**src/rtl/udma_adc_scan_ctrl.sv**
```systemverilog
// ---------------------------------------------------------------------------
// udma_adc_scan_ctrl
//
// Conversion scheduler for the uDMA ADC receive path. A period timer
// raises a scan trigger. Each scan walks the enabled-channel mask from the
// lowest set bit upwards. For each channel the block selects the channel,
// pulses a conversion start and waits for the synchronised done strobe.
// It then presents the channel-tagged sample to the uDMA RX stream through
// a valid/ready handshake. The channel is dropped if the ADC does not
// answer within TIMEOUT cycles.
//
// Ports
//   sys_clk_i, rst_ni     clock, synchronous active-low reset
//   cfg_en_i              scan enable (level); low holds the timer at 0
//   cfg_single_i          1: one scan per enable, 0: periodic scans
//   cfg_ch_mask_i         enabled channels, latched at scan start
//   cfg_period_i          trigger period minus 1, in cycles
//   cfg_err_clr_i         clears both sticky error flags
//   adc_ch_sel_o          channel select, stable while a channel is active
//   adc_start_o           one-cycle conversion start pulse
//   adc_done_i            one-cycle conversion-done strobe (synchronised)
//   adc_data_i            sample, valid in the adc_done_i cycle
//   data_rx_o             {channel[7:0], zero pad, sample}
//   data_rx_valid_o       sample available to uDMA
//   data_rx_ready_i       uDMA accepts sample
//   busy_o                scan in progress (state is not IDLE)
//   scan_done_o           one-cycle pulse at the end of each scan
//   err_timeout_o         sticky: a conversion timed out
//   err_overrun_o         sticky: a trigger arrived while scanning
// ---------------------------------------------------------------------------
module udma_adc_scan_ctrl #(
    parameter int NUM_CH         = 4,
    parameter int ADC_DATA_WIDTH = 16,
    parameter int TIMER_WIDTH    = 16,
    parameter int TIMEOUT        = 255
) (
    input  logic                        sys_clk_i,
    input  logic                        rst_ni,
    input  logic                        cfg_en_i,
    input  logic                        cfg_single_i,
    input  logic [NUM_CH-1:0]           cfg_ch_mask_i,
    input  logic [TIMER_WIDTH-1:0]      cfg_period_i,
    input  logic                        cfg_err_clr_i,
    output logic [$clog2(NUM_CH)-1:0]   adc_ch_sel_o,
    output logic                        adc_start_o,
    input  logic                        adc_done_i,
    input  logic [ADC_DATA_WIDTH-1:0]   adc_data_i,
    output logic [31:0]                 data_rx_o,
    output logic                        data_rx_valid_o,
    input  logic                        data_rx_ready_i,
    output logic                        busy_o,
    output logic                        scan_done_o,
    output logic                        err_timeout_o,
    output logic                        err_overrun_o
);

    localparam int CH_W = $clog2(NUM_CH);
    localparam int TO_W = $clog2(TIMEOUT + 1);

    typedef enum logic [2:0] {
        S_IDLE,
        S_START,
        S_WAIT,
        S_PUSH,
        S_NEXT
    } state_e;

    state_e                   state_q, state_d;
    logic [TIMER_WIDTH-1:0]   timer_q, timer_d;
    logic [NUM_CH-1:0]        mask_q, mask_d;
    logic [CH_W-1:0]          ptr_q, ptr_d;
    logic [TO_W-1:0]          to_cnt_q, to_cnt_d;
    logic [31:0]              data_q, data_d;
    logic                     err_to_q, err_to_d;
    logic                     err_ov_q, err_ov_d;
    logic                     single_done_q, single_done_d;

    logic                     trig;
    logic                     to_set;
    logic [CH_W-1:0]          first_idx, next_idx;
    logic                     first_ok, next_ok;
    logic [31:0]              rx_word;

    // ---------------------------------------------------------------------
    // Period timer: counts 0..cfg_period_i, trigger on the terminal count.
    // ---------------------------------------------------------------------
    assign trig = cfg_en_i && (timer_q == cfg_period_i);

    always_comb begin
        if (!cfg_en_i || trig) begin
            timer_d = '0;
        end else begin
            timer_d = timer_q + TIMER_WIDTH'(1);
        end
    end

    // ---------------------------------------------------------------------
    // Channel search. Iterating downwards leaves the lowest qualifying
    // index in the result.
    // ---------------------------------------------------------------------
    always_comb begin
        // NOTE: every combinational output gets a default before any branch,
        // otherwise a path that skips the assignment infers a latch.
        first_idx = '0;
        first_ok  = 1'b0;
        next_idx  = '0;
        next_ok   = 1'b0;
        for (int i = NUM_CH - 1; i >= 0; i--) begin
            if (cfg_ch_mask_i[i]) begin
                first_idx = CH_W'(i);
                first_ok  = 1'b1;
            end
            if (mask_q[i] && (i > int'(ptr_q))) begin
                next_idx = CH_W'(i);
                next_ok  = 1'b1;
            end
        end
    end

    // Channel tag in [31:24], sample in the low bits, zero in between.
    always_comb begin
        rx_word                      = '0;
        rx_word[31:24]               = 8'(ptr_q);
        rx_word[ADC_DATA_WIDTH-1:0]  = adc_data_i;
    end

    // ---------------------------------------------------------------------
    // Scan FSM: next state and outputs.
    // ---------------------------------------------------------------------
    always_comb begin
        state_d         = state_q;
        mask_d          = mask_q;
        ptr_d           = ptr_q;
        to_cnt_d        = to_cnt_q;
        data_d          = data_q;
        to_set          = 1'b0;
        // The single-scan lockout is released as soon as enable is seen low.
        single_done_d   = cfg_en_i ? single_done_q : 1'b0;
        adc_start_o     = 1'b0;
        data_rx_valid_o = 1'b0;
        scan_done_o     = 1'b0;

        case (state_q)
            S_IDLE: begin
                if (trig && first_ok && !(cfg_single_i && single_done_q)) begin
                    mask_d  = cfg_ch_mask_i;
                    ptr_d   = first_idx;
                    state_d = S_START;
                end
            end
            S_START: begin
                adc_start_o = 1'b1;
                to_cnt_d    = '0;
                state_d     = cfg_en_i ? S_WAIT : S_IDLE;
            end
            S_WAIT: begin
                if (!cfg_en_i) begin
                    state_d = S_IDLE;
                end else if (adc_done_i) begin
                    data_d  = rx_word;
                    state_d = S_PUSH;
                end else if (to_cnt_q == TO_W'(TIMEOUT)) begin
                    to_set  = 1'b1;
                    state_d = S_NEXT;
                end else begin
                    to_cnt_d = to_cnt_q + TO_W'(1);
                end
            end
            S_PUSH: begin
                // Valid is held until accepted, even if enable drops.
                data_rx_valid_o = 1'b1;
                if (data_rx_ready_i) begin
                    state_d = cfg_en_i ? S_NEXT : S_IDLE;
                end
            end
            S_NEXT: begin
                if (next_ok) begin
                    ptr_d   = next_idx;
                    state_d = S_START;
                end else begin
                    scan_done_o = 1'b1;
                    state_d     = S_IDLE;
                    if (cfg_single_i && cfg_en_i) begin
                        single_done_d = 1'b1;
                    end
                end
            end
            default: state_d = S_IDLE;
        endcase
    end

    // Sticky flags: a set in the same cycle as a clear wins.
    always_comb begin
        err_to_d = to_set ? 1'b1 : (cfg_err_clr_i ? 1'b0 : err_to_q);
        err_ov_d = (trig && (state_q != S_IDLE)) ? 1'b1
                 : (cfg_err_clr_i ? 1'b0 : err_ov_q);
    end

    // ---------------------------------------------------------------------
    // State registers
    // ---------------------------------------------------------------------
    always_ff @(posedge sys_clk_i) begin
        // NOTE: sequential state uses non-blocking assignments so every
        // register samples pre-edge values regardless of statement order.
        if (!rst_ni) begin
            state_q       <= S_IDLE;
            timer_q       <= '0;
            mask_q        <= '0;
            ptr_q         <= '0;
            to_cnt_q      <= '0;
            // NOTE: the sample register is reset even though it is only
            // read while valid, because data_rx_o must read 0 after reset.
            data_q        <= '0;
            err_to_q      <= 1'b0;
            err_ov_q      <= 1'b0;
            single_done_q <= 1'b0;
        end else begin
            state_q       <= state_d;
            timer_q       <= timer_d;
            mask_q        <= mask_d;
            ptr_q         <= ptr_d;
            to_cnt_q      <= to_cnt_d;
            data_q        <= data_d;
            err_to_q      <= err_to_d;
            err_ov_q      <= err_ov_d;
            single_done_q <= single_done_d;
        end
    end

    assign adc_ch_sel_o  = ptr_q;
    assign data_rx_o     = data_q;
    assign busy_o        = (state_q != S_IDLE);
    assign err_timeout_o = err_to_q;
    assign err_overrun_o = err_ov_q;

endmodule

```
**config.mk**
```make
export PLATFORM = asap7
export DESIGN_NAME = udma_adc_scan_ctrl
export DESIGN_NICKNAME = d
export VERILOG_FILES = /design/src/rtl/udma_adc_scan_ctrl.sv
export SDC_FILE = /design/constraint.sdc
export NUM_CORES = 1
export LEC_CHECK = 0
export BUFFER_PORTS_ARGS = -buffer_cell BUFx2_ASAP7_75t_R
export CAP_MARGIN = 20
export CORE_ASPECT_RATIO = 1.5
export CORE_MARGIN = 3
export CORE_UTILIZATION = 30
export CORNER = TC
export CTS_CLUSTER_SIZE = 10
export DETAILED_ROUTE_END_ITERATION = 10
export SETUP_SLACK_MARGIN = 5.0
export SYNTH_ARGS = -nofsm -noshare
export SYNTH_HDL_FRONTEND = slang
export SYNTH_SLANG_ARGS = --single-unit
export TNS_END_PERCENT = 100
```
**constraint.sdc**
```tcl
# times in ps, capacitances in fF
create_clock -name sys_clk_i -period 942 [get_ports sys_clk_i]
set_input_delay 94.2 -clock sys_clk_i [delete_from_list [all_inputs] [get_ports sys_clk_i]]
set_output_delay 94.2 -clock sys_clk_i [all_outputs]
set_load 0.5 [all_outputs]
```
==> metrics.cfg <==
[status]
status=finished, final reports clean

[timing]
timing.fmax_mhz=2772
rsz0062_at_grt=no
worst_slew_pin_slew_ps=139.5
relSlewSlack_pct=56.41
slew_viol_final=0
setup_violations=0
fin_skew_ps=5.356
hold_viol_final=0
fin_crit_sh_pct=38.29
setup_tns_ps=0
min_period_ps=360.7

[setup_path]
path_max_fanout=7
required_ps=992
end_kind=register
critPathBufInv=0
crit_arrival_ps=411
crit_family=simple AND/OR/NAND/NOR gates
cp_common_cell=OR4x1
r2r_end=timer_q[15]$_SDFF_PP0_
reg2reg_depth=6
startpoint_type=register
crit_chain=OR4x1 -> OR4x1 -> OR4x1 -> OR3x1 -> XOR2x2 -> AND2x4
r2r_start=timer_q[0]$_SDFF_PP0_
cp_slowest_cell=DFFHQNx1
crit_type=reg -> reg
max_stage_delay_ps=76
rrSetupSlack_ps=581

[clock_tree]
h-tree-depth=2
worstSkewPairLatency_ps=60
tritoncts=built
clock_sinks=53
cts_root_buf=BUFx4
clk_pin_slew_ps=32
hold_buffers=0
post_cts_resized=0
numCtsBuffers=5
clock_path_buffers=2
cts_setup_buffers=0

[finish]
multi_input_area_sq_um=20.30
area_growth_pct=18.48
num-nets-final=424
drive_above_1_share_pct=41.10
n_antenna_cell=0
seqCellArea_sq_um=15.45
fin_util_pct=36.63
fillers=634

[power]
peakVddDrop_mv=0.7315
pwr-share-clk_pct=33.2
power.density_mw_per_mm2=2358
comb_power_share_pct=7.0
p_switching_uw=25.63
p_seq_share_pct=59.8
internal-power_uw=85.44
p_sw_share_pct=23.06
power.leakage_uw=0.04404

[min_path]
hold_depth=3
min_path_type=in -> reg
whs_endpoint=err_overrun_o$_SDFFE_PN0P_
hold_start=cfg_err_clr_i

[logic_synthesis]
syn-instance-count=320
async_flop_share_pct=0
synth_area_leaders=DFFHQNx1, OA211x2, AND3x1
synth_seq_cells=53
synth_top_area_share_pct=38.86
avgSynthCellArea_sq_um=0.1243
synth_common_cells=DFFHQNx1, INVx1, AND3x1
ys_warn_count=1
synth_area_sq_um=39.77
synthFlopType=DFFHQNx1
yosysUniqueCellTypes=28
yosysMostFrequentCell=DFFHQNx1
synth_top_area_cell=DFFHQNx1
seq_area_frac_synth_pct=38.86

[detailed_routing]
viasPerCell=5.810
drc=0
wl_per_cell_microns=2.002
drt_iter0_drc=57
route.vias.total=2812
ant_nets=0
first_pass_iters=4
routed_wl_microns=969

[global_route]
grt_max_degree=38
gr-total-overflow=0
track_usage_pct=3.704
grt_pass1_vias=2730
grt_first_pass_wirelength_microns=1478

[flow_run]
drv_cap=0

[floorplanning]
start_util_pct=30.92
die_h_microns=20.10
core_sq_um=128.6
num_rows=51
dieArea_sq_um=309.6
die_x_microns=15.40
io_pins=83

[placed_design]
hpwl_microns=796.9
gp_congestion=0.5005
portBuffers=68

[cells by family (layout without fill, tap and decap cells)]
| group | count (synthesis) | count (layout) | share of synthesized area, % |
|---|---|---|---|
| buf+inv | 72 | 121 | 10.01 |
| flops | 53 | 53 | 38.86 |
| simple gates | 108 | 108 | 24.63 |
| other cells | 1 | 14 | 0.1100 |
| xor+xnor | 18 | 18 | 7.258 |
| compound gates | 68 | 68 | 19.13 |
[worst max path at each step]
stage | start | end | cells after the start
6_report | timer_q[0]$_SDFF_PP0_ | timer_q[15]$_SDFF_PP0_ | 6
5_1_grt | timer_q[0]$_SDFF_PP0_ | timer_q[15]$_SDFF_PP0_ | 6
3_5_place_dp | cfg_period_i[2] | adc_ch_sel_o[1]$_SDFFE_PN0P_ | 7
4_1_cts | timer_q[0]$_SDFF_PP0_ | timer_q[15]$_SDFF_PP0_ | 6
2_1_floorplan | cfg_period_i[2] | adc_ch_sel_o[0]$_SDFFE_PN0P_ | 7
3_3_place_gp | cfg_period_i[2] | adc_ch_sel_o[1]$_SDFFE_PN0P_ | 7
[state kept, by name, summed over array words and instances, names as in the netlist]
| register | cells |
|---|---|
| adc_ch_sel_o | 2 |
| data_rx_o | 18 |
| err_overrun_o | 1 |
| err_timeout_o | 1 |
| mask_q | 3 |
| single_done_q | 1 |
| state_q | 3 |
| timer_q | 16 |
| to_cnt_q | 8 |
[cell type report]
class,count,area share [%]
clock buffers,6,1.516
inverters,45,4.177
well taps,102,6.312
tie cells,14,1.300
flip-flops and latches,53,32.80
multi-input cells,194,43.07
repair buffers,68,10.52
clock inverters,2,0.3094
[placed cells by master (no fill, tap or decap), drive strengths merged]
cell type  synthesis  final
AND4               2      2
AO21              13     13
DFFHQN            53     53
XOR2               8      8
OAI21              8      8
AO32               2      2
AND5               1      1
AO221              1      1
AND2              12     12
OR4               10     10
OAI22              3      3
OA21              10     10
OA211             23     23
AOI211             1      1
OR2               18     18
XNOR2             10     10
NOR2               7      7
AO22               2      2
BUF               27     74
TIELO              1     14
OR5                3      3
INV               45     47
NAND2             18     18
AND3              25     25
OR3               12     12
AOI21              5      5
[through the flow]
stage	instances	hold slack (ps)	total power, uW	worst slack [ps]	cell area (sq um)
6_report	484	59.23	111.1	581.3	47.12
2_1_floorplan	333	62.00	74.28	603.2	40.34
5_1_grt	484	56.58	114.3	573.5	47.12
3_5_place_dp	476	67.34	77.07	563.4	46.26
4_1_cts	484	57.11	112.0	581.9	47.12
3_3_place_gp	476	66.98	77.02	565.8	46.26
[power groups by stage]
stage	sequential [uW]	clock [uW]	combinational [uW]
after floorplan	69.4	0	4.92
after global placement	69.4	0	7.64
after detailed placement	69.4	0	7.68
after CTS	66.4	37.9	7.71
after global routing	66.4	39.7	8.26
final	66.4	36.9	7.78
[tightest hold or removal path, delay by kind of cell]
kind / cells / cell delay (ps)
and+or+nand+nor: 1 / 18
buffers and inverters: 1 / 17
AOI/OAI and AO/OA: 1 / 8
[per-layer routing]
metal	global-route usage, %	part of all wire, %	vias up	wire length [microns]
M5	1.852	7.2	2	70
M2	6.310	34	1469	330
M4	3.115	14	41	137
M6	0	0	0	0
M3	7.015	44	130	431
M7	0	0	-	0
M1	-	-	1170	-
Power figures use the tool's default switching activity.
